### config.mk
export PLATFORM = ihp-sg13g2
export DESIGN_NAME = terminal_reg_bank
export DESIGN_NICKNAME = d
export VERILOG_FILES = /design/src/rtl/terminal_reg_bank.sv
export SDC_FILE = /design/constraint.sdc
export NUM_CORES = 1
export LEC_CHECK = 0
export BUFFER_PORTS_ARGS = -buffer_cell sg13g2_buf_1
export CORE_MARGIN = 18
export CORE_UTILIZATION = 50
export DETAILED_ROUTE_END_ITERATION = 8
export GPL_ROUTABILITY_DRIVEN = 0
export PLACE_DENSITY = 0.78
export SYNTH_ARGS = -nofsm -noshare
export SYNTH_HDL_FRONTEND = slang
export SYNTH_SLANG_ARGS = --single-unit
### constraint.sdc
create_clock -name CLK -period 2.25 [get_ports CLK]
set_input_delay 0.225 -clock CLK [delete_from_list [all_inputs] [get_ports CLK]]
set_output_delay 0.225 -clock CLK [all_outputs]
set_load 0.03 [all_outputs]
### src/rtl/terminal_reg_bank.sv
// Response queue: a small circular buffer of {addr, data} entries with an occupancy count.
// Latency: a pushed entry is visible at the head one edge later; push and pop may share an edge.
// Backpressure: the caller must not push when full or pop when empty; the full and empty flags report this.
module terminal_reg_bank_fifo #(
    parameter int WIDTH = 48,
    parameter int DEPTH = 4,
    parameter int AW    = $clog2(DEPTH)
) (
    input  logic             CLK,
    input  logic             RESET_N,
    input  logic             push,
    input  logic [WIDTH-1:0] push_dat,
    input  logic             pop,
    output logic [WIDTH-1:0] head_dat,
    output logic             full,
    output logic             empty,
    output logic [AW:0]      level
);

    logic [WIDTH-1:0] mem [DEPTH];
    logic [AW:0]      wr_ptr;
    logic [AW:0]      rd_ptr;

    // The extra pointer bit separates full from empty; pointers wrap modulo 2*DEPTH.
    assign level    = wr_ptr - rd_ptr;
    assign full     = (level == (AW+1)'(DEPTH));
    assign empty    = (wr_ptr == rd_ptr);
    assign head_dat = mem[rd_ptr[AW-1:0]];

    // Pointer update; reset empties the queue so stale entries are never emitted.
    always_ff @(posedge CLK or negedge RESET_N) begin
        if (!RESET_N) begin
            wr_ptr <= '0;
            rd_ptr <= '0;
        end else begin
            if (push) wr_ptr <= wr_ptr + 1'b1;
            if (pop)  rd_ptr <= rd_ptr + 1'b1;
        end
    end

    // Storage array; contents are don't-care until written, so it carries no reset.
    always_ff @(posedge CLK) begin
        if (push) mem[wr_ptr[AW-1:0]] <= push_dat;
    end

endmodule

// Terminal-facing register bank: 16 x 32 registers (ID, 14 r/w, status) with queued read responses.
// Latency: writes take effect on the sampling edge; a read into an idle, empty path raises RSP_TR one edge later.
// Backpressure: responses wait for RSP_BUSY low; reads arriving with the queue full are dropped and flagged.
module terminal_reg_bank #(
    parameter int          DEPTH    = 4,
    parameter logic [31:0] ID_VALUE = 32'h5350_4901
) (
    input  logic        CLK,
    input  logic        RESET_N,
    input  logic        CMD_VALID,
    input  logic [15:0] CMD_ADDR,
    input  logic [31:0] CMD_DATA,
    output logic        RSP_TR,
    output logic [15:0] RSP_ADDR,
    output logic [31:0] RSP_DATA,
    input  logic        RSP_BUSY,
    output logic [31:0] REG1_OUT
);

    localparam int AW = $clog2(DEPTH);
    localparam logic [31:0] BAD_READ_DATA = 32'hDEAD_BEEF;

    typedef enum logic [1:0] {
        IDLE = 2'd0,
        REQ  = 2'd1,
        WAIT = 2'd2
    } rsp_state_t;

    logic [31:0] regs [1:14];
    logic [7:0]  err_cnt;
    logic        ovf;
    rsp_state_t  state;

    logic [3:0]  cmd_idx;
    logic        cmd_rd;
    logic        cmd_wr;
    logic        cmd_bad;
    logic        rd_drop;
    logic        err_inc;
    logic        err_clr;
    logic        reg_wr;
    logic [31:0] rd_val;
    logic [31:0] status_word;
    logic [2:0]  level3;

    logic        fifo_push;
    logic [47:0] fifo_push_dat;
    logic        fifo_pop;
    logic [47:0] fifo_head;
    logic        fifo_full;
    logic        fifo_empty;
    logic [AW:0] fifo_level;

    // Command decode: bit 15 selects read, any of bits 14:4 set marks the command invalid.
    assign cmd_idx = CMD_ADDR[3:0];
    assign cmd_bad = |CMD_ADDR[14:4];
    assign cmd_rd  = CMD_VALID &&  CMD_ADDR[15];
    assign cmd_wr  = CMD_VALID && !CMD_ADDR[15];
    assign reg_wr  = cmd_wr && !cmd_bad && (cmd_idx != 4'd0) && (cmd_idx != 4'd15);
    assign err_clr = cmd_wr && !cmd_bad && (cmd_idx == 4'd15) && CMD_DATA[0];

    // A read that finds the queue full is lost; an invalid one still counts as a single error.
    assign rd_drop = cmd_rd && fifo_full;
    assign err_inc = CMD_VALID && (cmd_bad || rd_drop);

    assign level3      = 3'(fifo_level);
    assign status_word = {16'h0000, err_cnt, 4'h0, ovf, level3};
    assign REG1_OUT    = regs[1];

    // Read mux returns pre-edge contents, so a read of the status sees the level before its own push.
    always_comb begin
        rd_val = 32'h0000_0000;
        if (cmd_idx == 4'd0) begin
            rd_val = ID_VALUE;
        end else if (cmd_idx == 4'd15) begin
            rd_val = status_word;
        end else begin
            for (int i = 1; i <= 14; i++) begin
                if (cmd_idx == 4'(i)) rd_val = regs[i];
            end
        end
    end

    assign fifo_push     = cmd_rd && !fifo_full;
    assign fifo_push_dat = {CMD_ADDR, (cmd_bad ? BAD_READ_DATA : rd_val)};
    assign fifo_pop      = (state == IDLE) && !fifo_empty && !RSP_BUSY;

    terminal_reg_bank_fifo #(
        .WIDTH (48),
        .DEPTH (DEPTH)
    ) u_rsp_fifo (
        .CLK      (CLK),
        .RESET_N  (RESET_N),
        .push     (fifo_push),
        .push_dat (fifo_push_dat),
        .pop      (fifo_pop),
        .head_dat (fifo_head),
        .full     (fifo_full),
        .empty    (fifo_empty),
        .level    (fifo_level)
    );

    // Read/write register file: indices 1..14 take valid writes on the sampling edge.
    always_ff @(posedge CLK or negedge RESET_N) begin
        if (!RESET_N) begin
            for (int i = 1; i <= 14; i++) regs[i] <= 32'h0000_0000;
        end else if (reg_wr) begin
            for (int i = 1; i <= 14; i++) begin
                if (cmd_idx == 4'(i)) regs[i] <= CMD_DATA;
            end
        end
    end

    // Error counter saturates at 255; overflow is sticky until cleared through the status register.
    always_ff @(posedge CLK or negedge RESET_N) begin
        if (!RESET_N) begin
            err_cnt <= 8'd0;
            ovf     <= 1'b0;
        end else if (err_clr) begin
            err_cnt <= 8'd0;
            ovf     <= 1'b0;
        end else begin
            if (err_inc && (err_cnt != 8'hFF)) err_cnt <= err_cnt + 8'd1;
            if (rd_drop)                       ovf     <= 1'b1;
        end
    end

    // Response handshake: pop into the held address/data, raise TR until BUSY is seen, then wait for BUSY to drop.
    always_ff @(posedge CLK or negedge RESET_N) begin
        if (!RESET_N) begin
            state    <= IDLE;
            RSP_TR   <= 1'b0;
            RSP_ADDR <= 16'h0000;
            RSP_DATA <= 32'h0000_0000;
        end else begin
            case (state)
                IDLE: begin
                    if (fifo_pop) begin
                        RSP_ADDR <= fifo_head[47:32];
                        RSP_DATA <= fifo_head[31:0];
                        RSP_TR   <= 1'b1;
                        state    <= REQ;
                    end
                end
                REQ: begin
                    if (RSP_BUSY) begin
                        RSP_TR <= 1'b0;
                        state  <= WAIT;
                    end
                end
                WAIT: begin
                    if (!RSP_BUSY) state <= IDLE;
                end
                default: begin
                    RSP_TR <= 1'b0;
                    state  <= IDLE;
                end
            endcase
        end
    end

endmodule

==> results of run 1 <==
==> placed cells by master, fill, tap and decap left out, types with 3 or more instances in the layout <==
cell      count
dfrbpq_1    706
mux2_1      625
buf_1       473
tiehi       192
o21ai_1     176
nand2_1     170
a22oi_1     148
buf_16      115
nor2_1       73
buf_2        68
nand2b_1     56
mux4_1       51
nand3_1      39
nor2b_1      32
a21oi_1      31
buf_4        31
and2_1       25
nor4_2       20
a221oi_1     15
inv_1        12
buf_8        10
and3_1        9
xnor2_1       9
nand4_1       8
nor3_2        7
or2_1         7
and4_1        7
xor2_1        7
nor3_1        7
a21o_1        7
nand3b_1      7
nor2_2        5
nor4_1        5
nand2_2       3
or3_1         3
==> routing by layer <==
metal | vias to the layer above | GRT usage (%) | wire [microns]
Metal5 | - | 0.07816 | 722
Metal1 | 10780 | - | -
Metal4 | 69 | 0.8291 | 9015
Metal2 | 11220 | 27.70 | 64980
Metal3 | 1107 | 19.82 | 62800
==> critical path, stage by stage <==
cell	delay [ns]
buf_1	0.10
nor4_2	0.45
and3_1	0.34
buf_2	0.20
buf_1	0.29
o21ai_1	0.12
nor3_1	0.20
and4_1	0.30
a21oi_1	0.11
==> state kept, by name (all words and copies together) (netlist names) <==
| register | cells |
|---|---|
| REG1_OUT | 32 |
| RSP_ADDR | 16 |
| RSP_DATA | 32 |
| RSP_TR | 1 |
| err_cnt | 8 |
| ovf | 1 |
| regs | 416 |
| state | 2 |
| u_rsp_fifo.mem | 192 |
| u_rsp_fifo.rd_ptr | 3 |
| u_rsp_fifo.wr_ptr | 3 |
==> power by group through the flow <==
stage | Combinational, mW | Sequential [mW] | Clock [mW]
2_1_floorplan | 3.36 | 20.3 | 0
4_1_cts | 4.88 | 20.2 | 11.1
6_report | 4.88 | 20.2 | 11.1
3_3_place_gp | 4.65 | 20.2 | 0
3_5_place_dp | 4.82 | 20.3 | 0
5_1_grt | 5.24 | 20.3 | 11.5
==> kinds of logic after synthesis <==
family          after synthesis  share of synthesized area [%]
compound gates              377                          6.297
xor+xnor                     16                         0.3859
buf+inv                     345                          6.430
flops                       706                          57.46
mux                         676                          22.07
other cells                   1                        0.01206
simple gates                485                          7.341
==> synth_stat cells, drive strengths merged <==
library cell | number | share of area (%)
a21o | 7 | 0.15
a21oi | 31 | 0.47
a221oi | 15 | 0.36
a22oi | 148 | 2.7
and2 | 25 | 0.38
and3 | 10 | 0.21
and4 | 7 | 0.17
buf | 333 | 6.3
dfrbpq | 706 | 57
inv | 12 | 0.11
mux2 | 625 | 19
mux4 | 51 | 3.2
nand2 | 173 | 2.1
nand2b | 57 | 0.87
nand3 | 39 | 0.59
nand3b | 7 | 0.15
nand4 | 8 | 0.14
nor2 | 78 | 0.97
nor2b | 32 | 0.48
nor3 | 14 | 0.30
nor4 | 25 | 0.81
o21ai | 176 | 2.7
or2 | 7 | 0.11
or3 | 3 | 0.063
tiehi | 1 | 0.012
xnor2 | 9 | 0.22
xor2 | 7 | 0.17
==> layout make-up <==
class | instances | area (sq um) | share of cell area, %
flip-flops and latches | 706 | 34590 | 51.06
multi-input cells | 1554 | 21730 | 32.08
clock buffers | 114 | 5171 | 7.633
repair buffers | 584 | 4797 | 7.082
tie cells | 192 | 1393 | 2.057
inverters | 12 | 65.32 | 0.09642
==> metrics by stage <==
stage	cells	setup TNS, ns
after floorplan	2797	0
after global placement	3047	-0.1215
after detailed placement	3047	-1.272
after CTS	3162	0
after global routing	3162	0
final	3162	0
==> timing repair <==
action | in CTS | in global routing
hold buffers | 1 | 0
hold endpoints to repair | 1 | 0
setup buffers | 0 | 0
==> worst max-delay path by stage <==
stage / to
final: u_rsp_fifo.mem[3][2]
after global routing: u_rsp_fifo.mem[2][5]
after CTS: u_rsp_fifo.mem[3][2]
after detailed placement: u_rsp_fifo.mem[0][24]
after global placement: u_rsp_fifo.mem[1][24]
after floorplan: regs[386]
==> run summary, run 1 <==
fin crit period -> 2.134 ns
Post-Syn Area -> 0.06019 sq mm
gr ovfl total -> 0
first-pass GRT wire length -> 199,600 microns
TritonCTS clock tree -> done
r2r setup slk -> 0.33 ns
clk slew on worst S/H paths -> 0.02 ns
outcome -> finished, violations left
# rows -> 91
initial core utilization -> 50.49%
Leakage Power -> 3740 nW
clock tree buffer depth -> 3
Clock power frac -> 30.7%
Worst Reg-to-Reg Cells -> 7
cell area after layout -> 0.06774 sq mm
initial antenna violation count -> 0
Die Y -> 383.0 microns
Worst Setup End Kind -> flip-flop
ANT nets after route -> 0
Tapcells -> 0
total die area -> 0.1467 sq mm
sequential power share -> 55.8%
drt first pass iters -> 5
pre-CTS setup slack -> -0.1143 ns
Antenna Cells -> 0
Area Overhead vs Synth -> 12.54%
Clock Sinks -> 706
CTS root buffer -> buf_16
PwrDens -> 533.6 mW/mm^2
switching pwr -> 6.910 mW
clock latency on the worst-skew pair -> 0.35 ns
total power -> 36.14 mW
mean routed wirelength per cell -> 43.49 microns
Die W -> 383.0 microns
Final Max Tran Viols -> 0
switching share of power -> 19.12%
nets@finish -> 3,208
reg2reg start -> u_rsp_fifo.rd_ptr[0]
cts repair resizes -> 0
Clock Skew -> 0.01687 ns
vias -> 23,180
Initial DRC Count -> 1,836
Crit. Startpoint -> CMD_ADDR[7]
Hold Crit Start -> CMD_DATA[3]
fillers -> 5,724
Unique masters post-synth -> 37
crit path max fanout -> 8
Startpoint Class -> primary input
max-fanout violation count -> 1
Residual DRC -> 0
WL final -> 137,500 microns
Placement Cell Area -> 0.06256 sq mm
final worst slack -> 0.1160 ns
total CTS buffers -> 106
max frequency -> 0.4686 GHz
RSZ-0062 raised after global routing -> no
Synth Warn # -> 1
largest net degree at the start of global routing -> 17
combinational share of power -> 13.5%
pin slew with the least headroom to its limit -> 0.6050 ns
post-synthesis instance total -> 2,606
GR Util All Layers -> 11.90%
max-cap violations -> 0
H-tree depth -> 4
sequential share of the synthesized area -> 57.46%
Peak VDD IR -> 12.22 mV
Worst EP required -> 2.46 ns
Avg Inst Size Synth -> 23.10 sq um
worst hold slack -> 0.07894 ns
# IOs -> 133
hold depth -> 2
Max transition margin -> 75.87%
crit path DAT -> 2.35 ns
Int Pwr -> 29.23 mW
proportion of layout cells with a drive suffix above 1 -> 8.254%
core area -> 0.1192 sq mm
vias per cell -> 7.330
#FFs+latches synth -> 706
Hold Path Class -> primary input to flip-flop
Final Cycle Share -> 94.84%
fin util -> 56.83%
Critical Setup Path Class -> primary input to flip-flop
failing checks -> max-fanout violations
final setup fails -> 0
Hold Path End -> REG1_OUT[3]
Port Buffers -> 132
HPWL after DPL -> 104,500 microns
Final Hold Viols -> 0
vias in the first global route -> 23,810
R2R Path End -> RSP_ADDR[3]
No activity file was read; power rests on OpenSTA's default activity.
==> run 2, diff against run 1 <==
Settings changed: CORE_UTILIZATION 50 to 40, PLACE_DENSITY 0.78 to 0.67, SKIP_LAST_GASP set to 1.
==> run summary, run 2 (synthesis gave the netlist of run 1 again) <==
outcome -> finished, violations left
failing checks -> max-fanout violations
WL Metal3 -> 67,080 microns (+6.8%)
Leakage Power -> 5568 nW (+49%)
Fin Setup TNS -> 0 ns (unchanged)
Worst EP required -> 2.49 ns (+0.03 ns)
Startpoint Class -> primary input
clock tree buffer depth -> 3 (unchanged)
R2R Path End -> u_rsp_fifo.mem[1][33]
mean routed wirelength per cell -> 43.45 microns (-0.11%)
ANT nets after route -> 0 (unchanged)
HPWL after DPL -> 105,600 microns (+1.0%)
Die Y -> 423.9 microns (+11%)
switching share of power -> 18.95% (-0.17 points)
initial antenna violation count -> 0 (unchanged)
Int Pwr -> 29.26 mW (about the same)
reg2reg start -> u_rsp_fifo.wr_ptr[0]
r2r setup slk -> 0.47 ns (+0.14 ns)
Hold Crit Start -> CMD_DATA[25]
Peak VDD IR -> 7.949 mV (-35%)
cell area after layout -> 0.06811 sq mm (+0.55%)
gr ovfl total -> 0 (unchanged)
WL final -> 138,100 microns (+0.43%)
Final Max Tran Viols -> 0 (unchanged)
# rows -> 102 (+12%)
Max transition margin -> 74.20% (-1.7 points)
sequential power share -> 55.8% (about the same)
most common cell after layout, fill and taps aside -> dfrbpq_1
Metal4 routed WL -> 5103 microns (-43%)
Critical Setup Path Class -> primary input to flip-flop
Antenna Cells -> 0 (unchanged)
clock latency on the worst-skew pair -> 0.38 ns (+0.03 ns)
first-pass GRT wire length -> 196,300 microns (-1.7%)
proportion of layout cells with a drive suffix above 1 -> 8.776% (+0.52 points)
TritonCTS clock tree -> done
Residual DRC -> 0 (unchanged)
# IOs -> 133 (unchanged)
hold depth -> 2 (unchanged)
cts repair resizes -> 0 (unchanged)
crit path max fanout -> 8 (unchanged)
max frequency -> 0.4805 GHz (+2.5%)
core area -> 0.1494 sq mm (+25%)
PwrDens -> 530.0 mW/mm^2 (-0.66%)
final setup fails -> 0 (unchanged)
Crit. Startpoint -> CMD_ADDR[0]
Final Hold Viols -> 0 (unchanged)
Tapcells -> 0 (unchanged)
largest net degree at the start of global routing -> 17 (unchanged)
initial core utilization -> 40.30% (-10 points)
largest reg by FF count -> regs
Placement Cell Area -> 0.06288 sq mm (+0.52%)
clk slew on worst S/H paths -> 0.03 ns (about the same)
Clock Skew -> 0.03763 ns (+0.02076 ns)
vias per cell -> 7.007 (-4.4%)
Final Cycle Share -> 92.50% (-2.3 points)
vias in the first global route -> 23,310 (-2.1%)
Worst Setup End Kind -> flip-flop
commonest cells after routing, fill and taps aside -> 706 x dfrbpq_1, 625 x mux2_1, 469 x buf_1
total die area -> 0.1797 sq mm (+23%)
drt first pass iters -> 5 (unchanged)
CTS root buffer -> buf_16
Clock Sinks -> 706 (unchanged)
H-tree depth -> 4 (unchanged)
Hold Path Class -> primary input to flip-flop
Die W -> 423.9 microns (+11%)
pin slew with the least headroom to its limit -> 0.6468 ns (+0.04175 ns)
nets@finish -> 3,225 (+0.53%)
fin crit period -> 2.081 ns (-0.05272 ns)
GR Util All Layers -> 9.767% (-2.1 points)
Clock power frac -> 31.0% (+0.3 points)
total CTS buffers -> 106 (unchanged)
fillers -> 8,244 (+44%)
Worst Reg-to-Reg Cells -> 9 (+2)
Area Overhead vs Synth -> 13.16%
crit path DAT -> 2.32 ns (-0.03 ns)
max FFs per register -> 416 (unchanged)
switching pwr -> 6.841 mW (-1.0%)
Metal2 WL -> 65,680 microns (+1.1%)
max-fanout violation count -> 1 (unchanged)
Port Buffers -> 132 (unchanged)
max-cap violations -> 0 (unchanged)
combinational share of power -> 13.3% (-0.2 points)
worst hold slack -> 0.1087 ns (+0.02980 ns)
vias -> 22,270 (-3.9%)
Initial DRC Count -> 1,281 (-30%)
critical path endpoint -> regs[170]
RSZ-0062 raised after global routing -> no
run 2: how the worst min path moves through the flow:
stage | to | slack, ns
finish | REG1_OUT[25] | 0.11
global route | regs[357] | 0.02
CTS | u_rsp_fifo.mem[3][39] | 0.03
detailed placement | u_rsp_fifo.mem[1][30] | 0.28
global placement | u_rsp_fifo.mem[3][0] | 0.27
floorplan | u_rsp_fifo.mem[1][8] | 0.26
run 2: power groups by stage:
stage               Sequential [mW]  Combinational [mW]  Clock [mW]
finish                         20.1                4.79        11.2
CTS                            20.1                4.81        11.2
global route                   20.3                5.19        11.6
global placement               20.2                4.72           0
detailed placement             20.3                4.78           0
floorplan                      20.3                3.36           0
run 2: final cells by class:
class / count / area (sq um) / area share (%)
tie cells: 192 / 1393 / 2.046
inverters: 12 / 65.32 / 0.09590
repair buffers: 601 / 5169 / 7.589
multi-input cells: 1554 / 21730 / 31.90
clock buffers: 114 / 5171 / 7.592
flip-flops and latches: 706 / 34590 / 50.78
run 2: metrics by stage:
stage / utilization (%) / instances / setup WS (ns) / power [mW]
after CTS: 45.57 / 3176 / 0.2611 / 36.13
after global routing: 45.61 / 3179 / 0.1572 / 37.05
after floorplan: - / 2797 / 0.7965 / 23.70
after global placement: 42.10 / 3061 / -0.1414 / 24.96
after detailed placement: 42.10 / 3061 / -0.1331 / 25.06
final: 45.61 / 3179 / 0.1687 / 36.10
run 2: what timing repair did:
action,CTS,global route
hold buffers,1,3
setup buffers,0,0
endpoints found under the hold margin,1,6
run 2: metal layers:
| layer | GRT usage, % | share of wire (%) | vias up |
|---|---|---|---|
| Metal4 | 0.1460 | 3.7 | 23 |
| Metal2 | 21.98 | 48 | 10820 |
| Metal5 | 0 | 0.19 | - |
| Metal1 | - | - | 10770 |
| Metal3 | 17.32 | 49 | 662 |
run 2: worst max-delay path: stages:
cell and delay (ns):
buf_1 0.18, buf_4 0.18, nand2b_1 0.45, nor2_1 0.28
nand2_1 0.57, buf_2 0.25, mux2_1 0.15
==> run 3, diff against run 2 <==
Settings changed: CELL_PAD_IN_SITES_DETAIL_PLACEMENT set to 1, CELL_PAD_IN_SITES_GLOBAL_PLACEMENT set to 1, PLACE_DENSITY 0.67 to 0.74.
==> run summary, run 3 (synthesis gave the netlist of run 1 again) <==
outcome -> finished, violations left
failing checks -> max-fanout violations
pin slew with the least headroom to its limit -> 0.6386 ns (-0.008245 ns)
Tapcells -> 0 (unchanged)
Port Buffers -> 132 (unchanged)
Crit. Startpoint -> CMD_ADDR[7]
WL final -> 148,000 microns (+7.2%)
largest net degree at the start of global routing -> 17 (unchanged)
nets@finish -> 3,224 (-0.031%)
Area Overhead vs Synth -> 12.78%
initial antenna violation count -> 0 (unchanged)
cts repair resizes -> 0 (unchanged)
cell area after layout -> 0.06789 sq mm (-0.34%)
crit path DAT -> 2.23 ns (-0.09 ns)
max-cap violations -> 0 (unchanged)
Hold Crit Start -> CMD_DATA[19]
clk slew on worst S/H paths -> 0.02 ns (about the same)
gr ovfl total -> 0 (unchanged)
clock latency on the worst-skew pair -> 0.36 ns (-0.02 ns)
Metal4 routed WL -> 6163 microns (+21%)
Die Y -> 423.9 microns (unchanged)
# IOs -> 133 (unchanged)
Max transition margin -> 74.53% (+0.33 points)
Clock Skew -> 0.009498 ns (-0.02813 ns)
Peak VDD IR -> 11.42 mV (+44%)
CTS root buffer -> buf_16
final setup fails -> 0 (unchanged)
drt first pass iters -> 6 (+1)
total die area -> 0.1797 sq mm (unchanged)
Final Cycle Share -> 89.20% (-3.3 points)
first-pass GRT wire length -> 213,900 microns (+8.9%)
vias per cell -> 7.244 (+3.4%)
Final Max Tran Viols -> 0 (unchanged)
Leakage Power -> 5308 nW (-4.7%)
clock tree buffer depth -> 3 (unchanged)
largest reg by FF count -> regs
H-tree depth -> 4 (unchanged)
RSZ-0062 raised after global routing -> no
mean routed wirelength per cell -> 46.58 microns (+7.2%)
most common cell after layout, fill and taps aside -> dfrbpq_1
proportion of layout cells with a drive suffix above 1 -> 8.622% (-0.15 points)
Antenna Cells -> 0 (unchanged)
total CTS buffers -> 106 (unchanged)
vias in the first global route -> 24,550 (+5.3%)
max-fanout violation count -> 1 (unchanged)
Placement Cell Area -> 0.06270 sq mm (-0.29%)
PwrDens -> 534.0 mW/mm^2 (+0.74%)
final std cells w/o fill -> 3,178 (-0.031%)
initial core utilization -> 40.30% (unchanged)
Clock Sinks -> 706 (unchanged)
GR Util All Layers -> 10.56% (+0.79 points)
TritonCTS clock tree -> done
total power -> 36.25 mW (+0.40%)
Hold Path Class -> primary input to flip-flop
core area -> 0.1494 sq mm (unchanged)
Critical Setup Path Class -> primary input to flip-flop
pre-CTS setup slack -> -0.04812 ns (+0.08497 ns)
WL Metal3 -> 66,820 microns (-0.38%)
ANT nets after route -> 0 (unchanged)
commonest cells after routing, fill and taps aside -> 706 x dfrbpq_1, 625 x mux2_1, 476 x buf_1
Worst EP required -> 2.47 ns (-0.02 ns)
Final Hold Viols -> 0 (unchanged)
reg2reg start -> u_rsp_fifo.wr_ptr[1]
max FFs per register -> 416 (unchanged)
Residual DRC -> 0 (unchanged)
Metal2 WL -> 74,560 microns (+14%)
vias -> 23,020 (+3.4%)
fin crit period -> 2.007 ns (-0.07437 ns)
HPWL after DPL -> 113,800 microns (+7.8%)
max frequency -> 0.4983 GHz (+3.7%)
Startpoint Class -> primary input
Initial DRC Count -> 1,587 (+24%)
final worst slack -> 0.2431 ns (+0.07437 ns)
crit path max fanout -> 8 (unchanged)
Die W -> 423.9 microns (unchanged)
# rows -> 102 (unchanged)
Cells after DPL -> 3,063 (+0.065%)
Worst Setup End Kind -> flip-flop
-- run 3: changes by cell type in the layout (fill, tap and decap cells not counted), sizes merged --
cell	delta
buf	+2
dlygate4sd3	-3
-- run 3: stage by stage --
step	utilization [%]	setup TNS, ns	hold WS, ns
finish	45.45	0	0.1134
global route	45.45	0	0.06979
CTS	45.45	0	0.05720
detailed placement	41.98	-0.7020	0.2760
global placement	41.98	0	0.2707
floorplan	-	0	0.2621
-- run 3: report_power, final --
| part | internal, mW | switching [mW] |
|---|---|---|
| Sequential | 19.5 | 0.661 |
| Clock | 7.35 | 3.81 |
| Combinational | 2.41 | 2.52 |
| Total | 29.2 | 7.00 |
-- run 3: worst paths after layout --
| path | endpoint | slack (ns) | cells past startpoint |
|---|---|---|---|
| max | regs[229] | 0.24 | 9 |
| min | regs[339] | 0.11 | 2 |
| max reg2reg | u_rsp_fifo.mem[1][37] | 0.27 | 7 |
| min reg2reg | u_rsp_fifo.mem[3][17] | 0.28 | 2 |
| max in group asynchronous | regs[195] | 1.17 | 4 |
| min in group asynchronous | regs[406] | 0.49 | 2 |
-- run 3: worst max-delay path: stages --
cell and delay [ns]:
buf_1 0.11, nor4_2 0.31, nand3_1 0.23, buf_1 0.14, buf_1 0.22, nor4_1 0.35, buf_2 0.23, buf_2 0.20
mux2_1 0.20
-- run 3: final cells by class --
cell class | count | area [sq um]
flip-flops and latches | 706 | 34590
multi-input cells | 1554 | 21730
clock buffers | 114 | 5171
tie cells | 192 | 1393
repair buffers | 600 | 4941
inverters | 12 | 65.32
fillers | 9146 | 81460
-- run 3: per-layer routing --
metal,track usage (%),up-vias,part of all wire (%)
Metal2,25.28,11450,50
Metal5,0.07577,-,0.33
Metal1,-,10810,-
Metal3,17.23,742,45
Metal4,0.3871,21,4.2
-- run 3: timing repair --
action,CTS,global route
setup endpoints to repair,0,0
setup buffers,0,0
hold endpoints to repair,1,0
hold buffers,1,0
